### config.mk
export PLATFORM = asap7
export DESIGN_NAME = vc_pop_arbiter
export DESIGN_NICKNAME = d
export VERILOG_FILES = /design/src/rtl/pcie_tl_pkg.sv /design/src/rtl/vc_pop_arbiter_rr_pick.sv /design/src/rtl/vc_pop_arbiter.sv
export SDC_FILE = /design/constraint.sdc
export NUM_CORES = 1
export LEC_CHECK = 0
export BUFFER_PORTS_ARGS = -buffer_cell BUFx2_ASAP7_75t_R
export CAP_MARGIN = 20
export CORE_MARGIN = 1.5
export CORE_UTILIZATION = 45
export CORNER = BC
export DETAILED_ROUTE_END_ITERATION = 7
export PLACE_DENSITY = 0.78
export SLEW_MARGIN = 20
export SYNTH_ARGS = -nofsm -noshare
export SYNTH_HDL_FRONTEND = slang
export SYNTH_SLANG_ARGS = --single-unit
### constraint.sdc
# times in ps, capacitances in fF
create_clock -name clk -period 260 [get_ports clk]
set_input_delay 39 -clock clk [delete_from_list [all_inputs] [get_ports clk]]
set_output_delay 39 -clock clk [all_outputs]
set_load 5 [all_outputs]
### src/rtl/pcie_tl_pkg.sv
// Shared constants for the transaction-layer VC pop arbiter: sizing defaults
// and FSM state encodings.
package pcie_tl_pkg;

    localparam int unsigned PKG_NUM_REQ = 4;
    localparam int unsigned PKG_DATA_W  = 10;
    localparam int unsigned IDX_W       = 2;
    localparam int unsigned BURST_W     = 3;

    localparam logic [1:0] ST_IDLE  = 2'd0;
    localparam logic [1:0] ST_GRANT = 2'd1;
    localparam logic [1:0] ST_XFER  = 2'd2;

endpackage

### src/rtl/vc_pop_arbiter_rr_pick.sv
// rr_pick: combinational rotating-priority winner select. The search starts
// one past the last grant and wraps, so last = NUM_REQ-1 gives fixed priority
// with requester 0 highest.
module rr_pick
    import pcie_tl_pkg::*;
#(
    parameter int unsigned NUM_REQ = PKG_NUM_REQ
) (
    input  logic [NUM_REQ-1:0] req,
    input  logic [IDX_W-1:0]   last,
    output logic [NUM_REQ-1:0] win,
    output logic [IDX_W-1:0]   win_idx,
    output logic               found
);

    logic [IDX_W-1:0] cand;

    // First requester found walking upward from last+1, modulo NUM_REQ.
    always_comb begin
        win     = '0;
        win_idx = '0;
        found   = 1'b0;
        cand    = '0;
        for (int unsigned i = 1; i <= NUM_REQ; i++) begin
            cand = IDX_W'(32'(last) + i);
            if (!found && req[cand]) begin
                found     = 1'b1;
                win[cand] = 1'b1;
                win_idx   = cand;
            end
        end
    end

endmodule

### src/rtl/vc_pop_arbiter.sv
// vc_pop_arbiter: pops words from NUM_REQ requester FIFOs into one downstream
// FIFO. Round-robin grants with bursts of up to MAX_BURST words.
// Build option STRICT_PRIO_EN: fixed priority (requester 0 highest) with
// re-arbitration after every word; MAX_BURST is then not used.
module vc_pop_arbiter
    import pcie_tl_pkg::*;
#(
    parameter int unsigned NUM_REQ   = PKG_NUM_REQ,
    parameter int unsigned DATA_W    = PKG_DATA_W,
    parameter int unsigned MAX_BURST = 4
) (
    input  logic                      clk,
    input  logic                      reset_L,
    input  logic                      enable,
    input  logic [NUM_REQ-1:0]        fifo_empty,
    input  logic [NUM_REQ*DATA_W-1:0] fifo_data,
    input  logic                      dest_almost_full,
    output logic [NUM_REQ-1:0]        fifo_pop,
    output logic [DATA_W-1:0]         out_data,
    output logic                      out_push,
    output logic [1:0]                grant_id,
    output logic                      busy
);

    logic [1:0]         state;
    logic [1:0]         state_nxt;
    logic [IDX_W-1:0]   grant_nxt;
    logic [BURST_W-1:0] burst_cnt;
    logic [BURST_W-1:0] burst_nxt;
    logic [BURST_W-1:0] burst_inc;
    logic [IDX_W-1:0]   pop_idx;
    logic [NUM_REQ-1:0] req;
    logic               any_req;
    logic               pop_en;
    logic [IDX_W-1:0]   pick_last;
    logic [NUM_REQ-1:0] pick_win;
    logic [IDX_W-1:0]   pick_idx;
    logic               pick_found;

    assign req       = ~fifo_empty;
    assign any_req   = |req;
    assign burst_inc = burst_cnt + BURST_W'(1);

`ifdef STRICT_PRIO_EN
    assign pick_last = IDX_W'(NUM_REQ - 1);
`else
    assign pick_last = grant_id;
`endif

    rr_pick #(
        .NUM_REQ (NUM_REQ)
    ) u_rr_pick (
        .req     (req),
        .last    (pick_last),
        .win     (pick_win),
        .win_idx (pick_idx),
        .found   (pick_found)
    );

    // Pop is decided in the same cycle from live flags so an emptied FIFO is
    // never popped and a burst runs at one word per cycle.
    assign pop_en   = (state == ST_XFER) && enable && !dest_almost_full
                      && !fifo_empty[grant_id];
    assign fifo_pop = pop_en ? (NUM_REQ'(1) << grant_id) : '0;
    assign busy     = (state != ST_IDLE);

    // Read data arrives the cycle after the pop, aligned with out_push.
    assign out_data = out_push ? fifo_data[int'(pop_idx)*DATA_W +: DATA_W] : '0;

    // Next-state, grant and burst-count decode.
    always_comb begin
        state_nxt = state;
        grant_nxt = grant_id;
        burst_nxt = burst_cnt;
        case (state)
            ST_IDLE: begin
                if (enable && any_req) begin
                    state_nxt = ST_GRANT;
                end
            end
            ST_GRANT: begin
                if (enable && pick_found) begin
                    grant_nxt = pick_idx;
                    burst_nxt = '0;
                    state_nxt = ST_XFER;
                end else begin
                    state_nxt = ST_IDLE;
                end
            end
            ST_XFER: begin
                if (!enable || !any_req) begin
                    state_nxt = ST_IDLE;
                end else if (!dest_almost_full) begin
                    if (pop_en) begin
                        burst_nxt = burst_inc;
`ifdef STRICT_PRIO_EN
                        state_nxt = ST_GRANT;
`else
                        if (burst_inc == BURST_W'(MAX_BURST)) begin
                            state_nxt = ST_GRANT;
                        end
`endif
                    end else begin
                        // granted FIFO drained while another still holds data
                        state_nxt = ST_GRANT;
                    end
                end
            end
            default: begin
                state_nxt = ST_IDLE;
            end
        endcase
    end

    // State, grant pointer, burst count and push pipeline registers.
    always_ff @(posedge clk or negedge reset_L) begin
        if (!reset_L) begin
            state     <= ST_IDLE;
            grant_id  <= IDX_W'(NUM_REQ - 1);
            burst_cnt <= '0;
            out_push  <= 1'b0;
            pop_idx   <= '0;
        end else begin
            state     <= state_nxt;
            grant_id  <= grant_nxt;
            burst_cnt <= burst_nxt;
            out_push  <= pop_en;
            if (pop_en) begin
                pop_idx <= grant_id;
            end
        end
    end

    logic unused_ok;
    assign unused_ok = &{1'b0, pick_win};

endmodule

After elaboration in Yosys (flattened, before gate mapping)
Index checks and enable logic that the tools add are counted.
Widths: inputs -> output; s select.
Storage, ports and cells
  flip-flop bits (word level): 10
  output and inout port bits: 18
  word-level logic and storage cells: 84
Cells by class
  multiplexer cells: 32
  eq/ne operators: 10
  $mul: 1
  shifts and indexed selects: 2
  order comparisons: 5
  $add $sub $neg: 5
  reductions and logical operators: 23
  bitwise gates (word level): 1
Operators with widths (count)
  $shiftx 40x7->10: 1
  $mux 2: 10
  $lt 2x3->1 const B: 5
  $mux 3: 4
  $bmux 1 s2: 5
  $mux 10: 1
  $ne 2x2->1 const B: 5
  $mux 1: 9
  $logic_and 1x1->1: 8
  $logic_not 1->1: 7
  $pmux 2 s3: 1
  $pmux 3 s2: 1
  $mul 2x3->5 const B: 1
  $reduce_and 5->1: 1
  $add 2x1->2 const B: 2
  $add 2x2->2 const B: 2
  $mux 4: 1
  $ne 4x2->1 const B: 1
  $not 4->4: 1
  $reduce_bool 2->1: 2
  $reduce_or 4->1: 1
  $shl 1x2->4 const A: 1
  $add 3x1->3 const B: 1
  $eq 3x3->1 const B: 1
  other kinds (7): 7

Longest topological paths before layout
Gate-level depths: netlist of run 1.
  depth after elaboration: 16
  depth in mapped cells: 7

Hierarchy
From an unflattened synthesis of run 1, not the netlist that was laid out.
Unflattened totals
  cells, all modules: 180
  area, all modules: 18.896 sq um
By module, submodules not included
  vc_pop_arbiter: cells an instance 146, instances 1, seq. area each 3.791 sq um, area each 15.469 sq um
  rr_pick: cells an instance 34, instances 1, seq. area each 0.000 sq um, area each 3.426 sq um

Worst setup path after synthesis of run 1
Ideal clock, no wire load.
  kind: reg2out
  start: register grant_id[0]
  end: output port fifo_pop[1]
  path buffers: 2
  path slack: 56.6 ps
  stages on the path, launching flop included: 7
  arrival: 164.4 ps
  required time: 221.0 ps
  cell sequence: DFFASRHQNx1 > BUFx6f > NAND2x1 > OA211x2 > OA21x2 > BUFx12f > AND3x1
Between the ends
  word-level cells in the longest chain between the ends: 5
  elaborated cells on any way between the ends: 6
Ends and longest elaborated chain
  start: declaration: line vc_pop_arbiter.sv:21  | output logic [1:0] grant_id,
  start signal: assignment: line vc_pop_arbiter.sv:119  | grant_id <= IDX_W'(NUM_REQ - 1);
  start signal: assignment: line vc_pop_arbiter.sv:125  | grant_id <= grant_nxt;
  $bmux 1 s2: line vc_pop_arbiter.sv:63  | && !fifo_empty[grant_id];
  $mux 1 (implied by the code): line vc_pop_arbiter.sv:63
  $logic_not 1->1: line vc_pop_arbiter.sv:63
  $logic_and 1x1->1: line vc_pop_arbiter.sv:63
  net pop_en: line vc_pop_arbiter.sv:34  | logic pop_en;
  $mux 4: line vc_pop_arbiter.sv:64  | assign fifo_pop = pop_en ? (NUM_REQ'(1) << grant_id) : '0;
  end: declaration: line vc_pop_arbiter.sv:18  | output logic [NUM_REQ-1:0] fifo_pop,
The timed path passes the listed nets, and every way through them passes these cells. The select of a mux whose other input is x is not followed.

Final worst setup path of run 1
  start: register pop_idx[1]
  end: output port out_data[5]
Between the ends
  word-level cells in the longest chain between the ends: 3
Ends and longest elaborated chain
  start: declaration: line vc_pop_arbiter.sv:31  | logic [IDX_W-1:0] pop_idx;
  start signal: assignment: line vc_pop_arbiter.sv:129  | pop_idx <= grant_id;
  $mul 2x3->5: line vc_pop_arbiter.sv:68  | assign out_data = out_push ? fifo_data[int'(pop_idx)*DATA_W +: DATA_W] : '0;
  $shiftx 40x7->10: line vc_pop_arbiter.sv:68
  $mux 10: line vc_pop_arbiter.sv:68
  end: declaration: line vc_pop_arbiter.sv:19  | output logic [DATA_W-1:0] out_data,
Every way passes these cells.

==> results of run 1 <==
==> stage by stage <==
step / worst slack (ps) / hold slack (ps)
after floorplan: 56.6 / 13.2
after global placement: 47.3 / 43.8
after detailed placement: 45.9 / 43.8
after CTS: 12.1 / 8.29
after global routing: 4.81 / 8.56
final: 11.0 / 7.98
==> power by group through the flow <==
stage,clock (W),sequential [W],combinational (W)
final,0.0000538,0.0000865,0.000264
after global placement,0,0.0000870,0.000262
after CTS,0.0000539,0.0000862,0.000263
after floorplan,0,0.0000746,0.000242
after detailed placement,0,0.0000872,0.000263
after global routing,0.0000556,0.0000880,0.000276
==> cells in the mapped netlist, drive strengths merged <==
cell | count | area (um^2)
AOI21 | 1 | 0.117
AND2 | 25 | 2.19
AO221 | 3 | 0.437
NOR2 | 3 | 0.262
OR4 | 3 | 0.306
OR3 | 3 | 0.277
AND4 | 5 | 0.525
NAND2 | 8 | 0.758
OA21 | 8 | 0.816
INV | 16 | 0.729
OAI22 | 1 | 0.146
AND3 | 8 | 0.700
OA211 | 14 | 1.63
OR2 | 10 | 0.875
TIEHI | 1 | 0.0437
AO22 | 1 | 0.131
AO21 | 24 | 2.10
DFFASRHQN | 10 | 3.79
BUF | 11 | 1.33
==> worst max-delay path: stages (launching register included) <==
cell and delay, ps:
DFFASRHQNx1 55, BUFx3 28, AND2x2 20, AO21x1 15, OR2x2 15, OA211x2 25
BUFx2 20
==> state kept, by name, summed over array words and instances (netlist names) <==
register,flops
burst_cnt,3
grant_id,2
out_push,1
pop_idx,2
state,2
==> layout make-up <==
class                      count  share of cell area (%)
clock buffer                   4                    1.71
inverter                      16                    3.16
multi-input combinational    117                    48.8
sequential                    10                    16.4
tap                           44                    5.56
tie                           10                    1.90
timing repair buffer          70                    22.4
==> metal layers <==
| layer | wire (um) | share of wire (%) | up-vias | track usage [%] |
|---|---|---|---|---|
| M1 | - | - | 671 | - |
| M2 | 177 | 39 | 874 | 14.6 |
| M3 | 197 | 44 | 116 | 11.5 |
| M4 | 43 | 9.5 | 32 | 2.62 |
| M5 | 33 | 7.3 | 0 | 3.11 |
| M6 | 0 | 0 | 0 | 0 |
| M7 | 0 | 0 | - | 0 |
==> worst paths after layout <==
kind	startpoint	cells after the start	endpoint	slack [ps]
setup / recovery	pop_idx[1]$_DFFE_PN0P_	6	out_data[5]	11
hold / removal	reset_L	1	burst_cnt[1]$_DFFE_PN0P_	8
setup reg to reg	grant_id[0]$_DFFE_PN1P_	6	grant_id[0]$_DFFE_PN1P_	65
hold reg to reg	burst_cnt[1]$_DFFE_PN0P_	1	burst_cnt[1]$_DFFE_PN0P_	44
max in group asynchronous	reset_L	1	grant_id[1]$_DFFE_PN1P_	228
min in group clk	enable	2	state[1]$_DFFE_PN0P_	23
==> logic make-up after synthesis <==
logic type,after synthesis,share of synthesized area (%)
and+or+nand+nor,65,34.3
AOI/OAI and AO/OA,52,31.4
buffers and inverters,27,12.0
DFF,10,22.1
other,1,0.255
==> key figures, run 1 <==
Global routing
  • Vias in the first global route: 1546
  • First-pass GRT wire length: 729 um
  • Largest net degree at the start of global routing: 16
  • Global Route Usage Sum: 6.51%
  • Residual overflow from global routing: 0

Clock network
  • Cts bufs inserted: 3
  • CTS tree: done
  • Worst-path clk slew: 15 ps
  • Hold buffers post-CTS: 0
  • Post_cts resized: 0
  • CTS Sinks: 10
  • Setup Buffers After CTS: 0
  • CTS root buf: BUFx2
  • Clock Path Buffers: 2
  • CTS H-Tree Depth: 1
  • Clk Latency, worst-skew pair: 30 ps

Floorplan
  • Core Footprint: 36.6 um^2
  • Die height: 9.18 um
  • Die area: 84.2 um^2
  • Rows: 22
  • Die X: 9.18 um
  • Initial Utilization: 46.9%
  • I/O Pins: 66

Finish
  • Core Util, Final: 63.1%
  • # nets final: 276
  • Post-route design area: 23.1 um^2
  • Final Non-Filler Cells: 271
  • Commonest non-fill, non-tap cell in the layout: BUFx2
  • Area of the multi-input gates: 11.3 um^2
  • Share of cells above drive strength 1: 59.5%
  • Fillers: 243
  • Area delta synth->final: 34.5%
  • Antenna Cells: 0
  • Commonest cells after routing, fill and taps aside: BUFx2, AND2x2, AO21x1
  • Storage cell area: 3.79 um^2

Drt
  • DRC: 0
  • Detail Route Antenna Nets: 0
  • Wire per inst: 1.66 um
  • Via count: 1693
  • Post-Route WL: 451 um
  • Drt pass-1 iters: 2
  • Initial DRC Count: 32
  • Via density: 6.25

Logic synthesis
  • Mean Syn Cell Area: 0.111 um^2
  • Netlist cell types: 25
  • Synthesized cell area: 17.2 um^2
  • Sequential element share of the synthesized area: 22.1%
  • Synth Warn #: 1
  • Synthesis-stage register bit count: 10
  • Syn Inst Count: 155

Timing
  • Final min period: 249 ps
  • Setup TNS: 0 ps
  • Worst-case clock skew: 1.44 ps
  • RSZ-0062 raised after global routing: no
  • Final Setup Violations: 0
  • Slew Limit Fails: 0
  • Worst slew pin tran: 59.7 ps
  • Final Hold Vio Count: 0
  • Ratio of final minimum period to clock period: 95.8%
  • Slew margin rel.: 81.4%
  • Fmax: 4020 MHz

Placement
  • PortBufs: 65
  • HPWL after DPL: 375 um
  • Placed cells: 267
  • RePlAce Congestion: 0.523
  • Area after DPL: 22.7 um^2

Power
  • Total power draw: 0.000404 W
  • Clock power share: 13.3%
  • Seq pwr share: 21.4%
  • Psw: 0.000167 W
  • Int Power: 0.000237 W
  • PwrDens: 17500 nW/um^2
  • Combinational power share: 65.3%
  • Switching portion of total power: 41.3%
  • Leak: 14.4 nW
  • Worst vdd ir: 4.31 mV

Setup path
  • Crit Path Class: reg2out
  • CP endpoint kind: primary output
  • Critical path launch point type: register
  • CP Max Fanout: 15
  • Critical Path AT: 210 ps
  • WP data required: 221 ps

Run status
  • Status: finished, final reports clean

Hold path
  • Hold/Removal Path Class: in2async

Job
  • Max-cap violations: 0
Note: power is estimated with default switching activity, not from simulation.
==> inputs of run 2 (changes only) <==
--- a/config.mk
+++ b/config.mk
@@ -8,10 +8,10 @@
 export BUFFER_PORTS_ARGS = -buffer_cell BUFx2_ASAP7_75t_R
 export CAP_MARGIN = 20
 export CORE_MARGIN = 1.5
-export CORE_UTILIZATION = 45
+export CORE_UTILIZATION = 43
 export CORNER = BC
 export DETAILED_ROUTE_END_ITERATION = 7
-export PLACE_DENSITY = 0.78
+export PLACE_DENSITY = 0.75
 export SLEW_MARGIN = 20
 export SYNTH_ARGS = -nofsm -noshare
 export SYNTH_HDL_FRONTEND = slang
==> constraint.sdc (replaced) <==
# times in ps, capacitances in fF
create_clock -name clk -period 210 [get_ports clk]
set_input_delay 21 -clock clk [delete_from_list [all_inputs] [get_ports clk]]
set_output_delay 21 -clock clk [all_outputs]
set_load 5 [all_outputs]
==> run 2 against run 1 <==
  * The run now ends with negative setup slack unresolved
  * Final cell count is 4.8% higher
  * Sequential share of layout area is 1.3 points lower
  * Via count is 5.8% higher
  * Combinational power is 49% higher
  * Non-clock buffer count is 13 higher
  * Global-route usage is 0.13 points higher
  * Critical endpoint is now out_data[6]
  * Largest cell class unchanged
==> key figures, run 2 (synthesis gave the netlist of run 1 again) <==
Finish
  • Commonest cells after routing, fill and taps aside: BUFx2, AND2x2, AO21x1
  • Area delta synth->final: 46.0%
  • Max FFs per register: 3
  • Commonest non-fill, non-tap cell in the layout: BUFx2
  • Largest Register: burst_cnt
  • # nets final: 289
  • Antenna Cells: 0
  • Share of cells above drive strength 1: 62.1%

Global routing
  • Global Route Usage Sum: 6.64%
  • Residual overflow from global routing: 0
  • Largest net degree at the start of global routing: 17
  • First-pass GRT wire length: 752 um
  • Vias in the first global route: 1609

Drt
  • Wire per inst: 1.72 um
  • DRC: 0
  • Via density: 6.31
  • Drt pass-1 iters: 2
  • Detail Route Antenna Nets: 0
  • Via count: 1791
  • Post-Route WL: 488 um
  • Initial DRC Count: 41

Timing
  • RSZ-0062 raised after global routing: yes
  • Final min period: 212 ps
  • Worst slew pin tran: 52.4 ps
  • Ratio of final minimum period to clock period: 101%
  • Slew margin rel.: 83.6%
  • Final Hold Vio Count: 0
  • Final Setup Violations: 10
  • Slew Limit Fails: 0
  • Fmax: 4710 MHz
  • Setup TNS: -14.7 ps
  • Worst-case clock skew: 1.44 ps
  • Setup WS post-layout: -2.42 ps

Job
  • Max-cap violations: 0

Placement
  • Dpl ws: 16.2 ps
  • HPWL after DPL: 367 um
  • RePlAce Congestion: 0.538
  • PortBufs: 65

Floorplan
  • Die height: 9.32 um
  • I/O Pins: 66
  • Core Footprint: 37.2 um^2
  • Die X: 9.32 um
  • Initial Utilization: 46.1%
  • Rows: 22
  • Die area: 86.8 um^2

Clock network
  • CTS H-Tree Depth: 1
  • CTS Sinks: 10
  • Worst-path clk slew: 14 ps
  • Clock Path Buffers: 2
  • Cts bufs inserted: 3
  • CTS tree: done
  • CTS root buf: BUFx2
  • Clk Latency, worst-skew pair: 29 ps

Setup path
  • WP data required: 189 ps
  • Critical path launch point type: register
  • Critical Path AT: 191 ps
  • CP Max Fanout: 10
  • Worst reg-to-reg path cell count: 7
  • Crit Path Class: reg2out
  • Setup slack, reg-to-reg: 18 ps
  • CP endpoint kind: primary output
  • RR Endpoint: grant_id[0]$_DFFE_PN1P_
  • FF-to-FF Start: grant_id[0]$_DFFE_PN1P_

Run status
  • Failing checks: negative setup slack
  • Status: finished with violations

Power
  • PwrDens: 22200 nW/um^2
  • Worst vdd ir: 5.84 mV
  • Leak: 17.0 nW

Hold path
  • Hold/Removal Path Class: in2async
run 2: cell count changes in the layout (fill, tap and decap cells not counted), sizes merged:
cell  delta
BUF     +13
run 2: critical path, stage by stage, from the launching register on:
cell and delay [ps]:
DFFASRHQNx1 52, BUFx6f 21, AND2x2 16, AO21x1 15, OR2x2 15, OA211x2 26
BUFx6f 15
run 2: what timing repair did:
| action | in CTS | in global routing |
|---|---|---|
| endpoints found under the setup margin | 13 | 12 |
| gates cloned | 1 | 1 |
| pin swaps | 1 | 0 |
| hold endpoints to repair | 10 | 0 |
| hold buffers | 1 | 0 |
| setup buffers | 4 | 3 |
| resized for setup | 31 | 3 |
run 2: per-stage QoR:
step	std cells	util (%)	total power, W	cell area (um^2)	hold slack [ps]
2_1_floorplan	164	-	0.000393	17.6	-4.79
5_1_grt	284	67.3	0.000576	25.0	2.44
6_report	284	67.3	0.000555	25.0	1.18
3_5_place_dp	270	61.8	0.000444	23.0	25.6
4_1_cts	280	66.2	0.000535	24.6	1.84
3_3_place_gp	270	61.8	0.000442	23.0	25.9
run 2: worst max path at each step:
stage,startpoint,to,slack (ps),depth (start not counted)
CTS,pop_idx[1]$_DFFE_PN0P_,out_data[7],-3,6
floorplan,grant_id[1]$_DFFE_PN1P_,state[0]$_DFFE_PN0P_,23,6
detailed placement,grant_id[0]$_DFFE_PN1P_,fifo_pop[2],16,5
global placement,grant_id[0]$_DFFE_PN1P_,fifo_pop[2],17,5
global route,pop_idx[1]$_DFFE_PN0P_,out_data[6],-7,6
finish,pop_idx[1]$_DFFE_PN0P_,out_data[6],-2,6
run 2: per-layer routing:
layer	wire (um)	share of wire [%]	GRT usage [%]	up-vias
M6	0	0	0	0
M1	-	-	-	697
M5	39	8.0	3.42	0
M4	44	9.0	2.38	40
M3	237	49	13.4	139
M2	167	34	13.3	915
M7	0	0	0	-
run 2: cell type report:
type                            instances  area, um^2
Tap cell                               44        1.28
Tie cell                               10       0.437
Clock buffer                            4       0.394
Fill cell                             233        12.2
Timing Repair Buffer                   83        7.13
Inverter                               16       0.744
Sequential cell                        10        3.79
Multi-Input combinational cell        117        11.3
run 2: report_power, final:
group	total [W]	switching, W	internal (W)
Sequential	0.0000949	0.0000201	0.0000748
Clock	0.0000658	0.0000254	0.0000404
Combinational	0.000394	0.000174	0.000220
==> inputs of run 3 (changes only) <==
--- a/config.mk
+++ b/config.mk
@@ -8,7 +8,7 @@
 export BUFFER_PORTS_ARGS = -buffer_cell BUFx2_ASAP7_75t_R
 export CAP_MARGIN = 20
 export CORE_MARGIN = 1.5
-export CORE_UTILIZATION = 43
+export CORE_UTILIZATION = 45
 export CORNER = BC
 export DETAILED_ROUTE_END_ITERATION = 7
 export PLACE_DENSITY = 0.75
==> constraint.sdc (replaced) <==
# times in ps, capacitances in fF
create_clock -name clk -period 270 [get_ports clk]
set_input_delay 27 -clock clk [delete_from_list [all_inputs] [get_ports clk]]
set_output_delay 27 -clock clk [all_outputs]
set_load 5 [all_outputs]
==> run 3 against run 2 <==
  * The run now ends clean
  * Sequential power down 8.7%
  * Final cell count fell by 5.3%
  * Core utilization decreased by 4.7 points
  * Total power decreased by 32%
  * Clock-buffer cell count did not move
  * Critical path depth decreased by 1
  * Cell area decreased by 8.6%
  * Via count decreased by 9.0%
  * Non-clock buffer count fell by 15
  * Wire length fell by 12%
  * Global-route usage is 0.47 points lower
  * First-iteration DRC count decreased by 44%
  * Critical path type unchanged
  * Largest cell class unchanged
==> key figures, run 3 (synthesis gave the netlist of run 1 again) <==
Run status
  • Status: finished, final reports clean

Floorplan
  • I/O Pins: 66
  • Die X: 9.18 um
  • Rows: 22
  • Core Footprint: 36.6 um^2
  • Die height: 9.18 um
  • Die area: 84.2 um^2
  • Initial Utilization: 46.9%

Global routing
  • Residual overflow from global routing: 0
  • Global Route Usage Sum: 6.17%
  • Vias in the first global route: 1537
  • First-pass GRT wire length: 699 um
  • Largest net degree at the start of global routing: 22

Finish
  • Commonest cells after routing, fill and taps aside: BUFx2, AND2x2, AO21x1
  • Area delta synth->final: 33.4%
  • Share of cells above drive strength 1: 59.1%
  • Antenna Cells: 0
  • Commonest non-fill, non-tap cell in the layout: BUFx2
  • Final Non-Filler Cells: 269
  • Max FFs per register: 3
  • Fillers: 241
  • Storage cell area: 3.79 um^2
  • # nets final: 274
  • Core Util, Final: 62.6%
  • Largest Register: burst_cnt
  • Area of the multi-input gates: 11.3 um^2

Timing
  • Final Hold Vio Count: 0
  • Final min period: 242 ps
  • Slew margin rel.: 69.0%
  • RSZ-0062 raised after global routing: no
  • Worst-case clock skew: 1.60 ps
  • Final Setup Violations: 0
  • Ratio of final minimum period to clock period: 89.6%
  • Slew Limit Fails: 0
  • Worst slew pin tran: 99.1 ps
  • Fmax: 4140 MHz
  • Setup TNS: 0 ps

Setup path
  • CP cell instances: NAND2x1 > OA211x2 > OA21x2 > AND3x1 > BUFx2
  • Critical Path AT: 215 ps
  • WP data required: 243 ps
  • Critical path launch point type: register
  • Largest stage delay, worst path: 70 ps
  • Crit Path Class: reg2out
  • Worst path buffer plus inverter count: 1
  • CP endpoint kind: primary output
  • CP Max Fanout: 14
  • Slowest-stage cell, CP: DFFASRHQNx1
  • Cell family with most CP delay: flip-flops

Clock network
  • CTS Sinks: 10
  • CTS H-Tree Depth: 1
  • CTS root buf: BUFx2
  • Clock Path Buffers: 2
  • Post_cts resized: 0
  • Clk Latency, worst-skew pair: 29 ps
  • Setup Buffers After CTS: 0
  • Worst-path clk slew: 14 ps
  • Hold buffers post-CTS: 1
  • CTS tree: done
  • Cts bufs inserted: 3

Placement
  • Placed cells: 264
  • PortBufs: 65
  • HPWL after DPL: 360 um
  • RePlAce Congestion: 0.530

Job
  • Max-cap violations: 0

Drt
  • Via density: 6.06
  • Via count: 1630
  • Initial DRC Count: 23
  • DRC: 0
  • Wire per inst: 1.59 um
  • Detail Route Antenna Nets: 0
  • Post-Route WL: 428 um
  • Drt pass-1 iters: 4

Hold path
  • Hold/Removal Path Class: in2async

Power
  • Leak: 14.2 nW
  • PwrDens: 16400 nW/um^2
  • Worst vdd ir: 4.13 mV
==> run 3: changes by cell type in the layout (fill, tap and decap cells not counted) <==
| cell | delta |
|---|---|
| BUFx2 | +9 |
| INVx1 | +1 |
| BUFx3 | -12 |
| INVx2 | -1 |
| BUFx6f | -12 |
==> run 3: worst reg2reg max path, delay by kind of cell (launching register included) <==
family	cells	stage delay [ps]
compound gates	3	82
flops	1	70
simple gates	2	38
==> run 3: area by class of cell <==
cell class,instances,share of cell area [%]
Timing Repair Buffer,68,21.8
Sequential cell,10,16.6
Tap cell,44,5.61
Clock buffer,4,1.72
Multi-Input combinational cell,117,49.2
Inverter,16,3.18
Tie cell,10,1.91
==> run 3: per-layer routing <==
layer  wire length (um)  track usage (%)  vias up
M1                    -                -      667
M3                  178             11.2      119
M5                   52             4.39        0
M4                   37             1.95       52
M7                    0                0        -
M6                    0                0        0
M2                  160             12.8      792
==> run 3: path summary, 6_finish.rpt <==
kind                       cells past startpoint  slack, ps                startpoint                       end
setup / recovery                               5         28   grant_id[0]$_DFFE_PN1P_               fifo_pop[2]
hold / removal                                 2          9                   reset_L  burst_cnt[1]$_DFFE_PN0P_
setup reg to reg                               5         68   grant_id[0]$_DFFE_PN1P_      state[1]$_DFFE_PN0P_
hold reg to reg                                1         44  burst_cnt[1]$_DFFE_PN0P_  burst_cnt[1]$_DFFE_PN0P_
max in group asynchronous                      2        238                   reset_L   grant_id[1]$_DFFE_PN1P_
min in group clk                               2         12                    enable      state[1]$_DFFE_PN0P_
==> run 3: report_power, final <==
group	switching [W]	internal (W)
logic	0.000109	0.000131
registers	0.0000283	0.0000583
clock network	0.0000186	0.0000314
total	0.000155	0.000221
==> run 3: through the flow <==
step                      hold WS [ps]  area, um^2  worst slack (ps)  total power (W)
after global placement            31.9        22.4              60.7         0.000328
after global routing              9.25        22.9              20.5         0.000392
final                             8.81        22.9              28.2         0.000376
after floorplan                   1.21        17.6              78.6         0.000305
after CTS                         8.38        22.9              27.5         0.000378
after detailed placement          31.9        22.4              59.8         0.000328
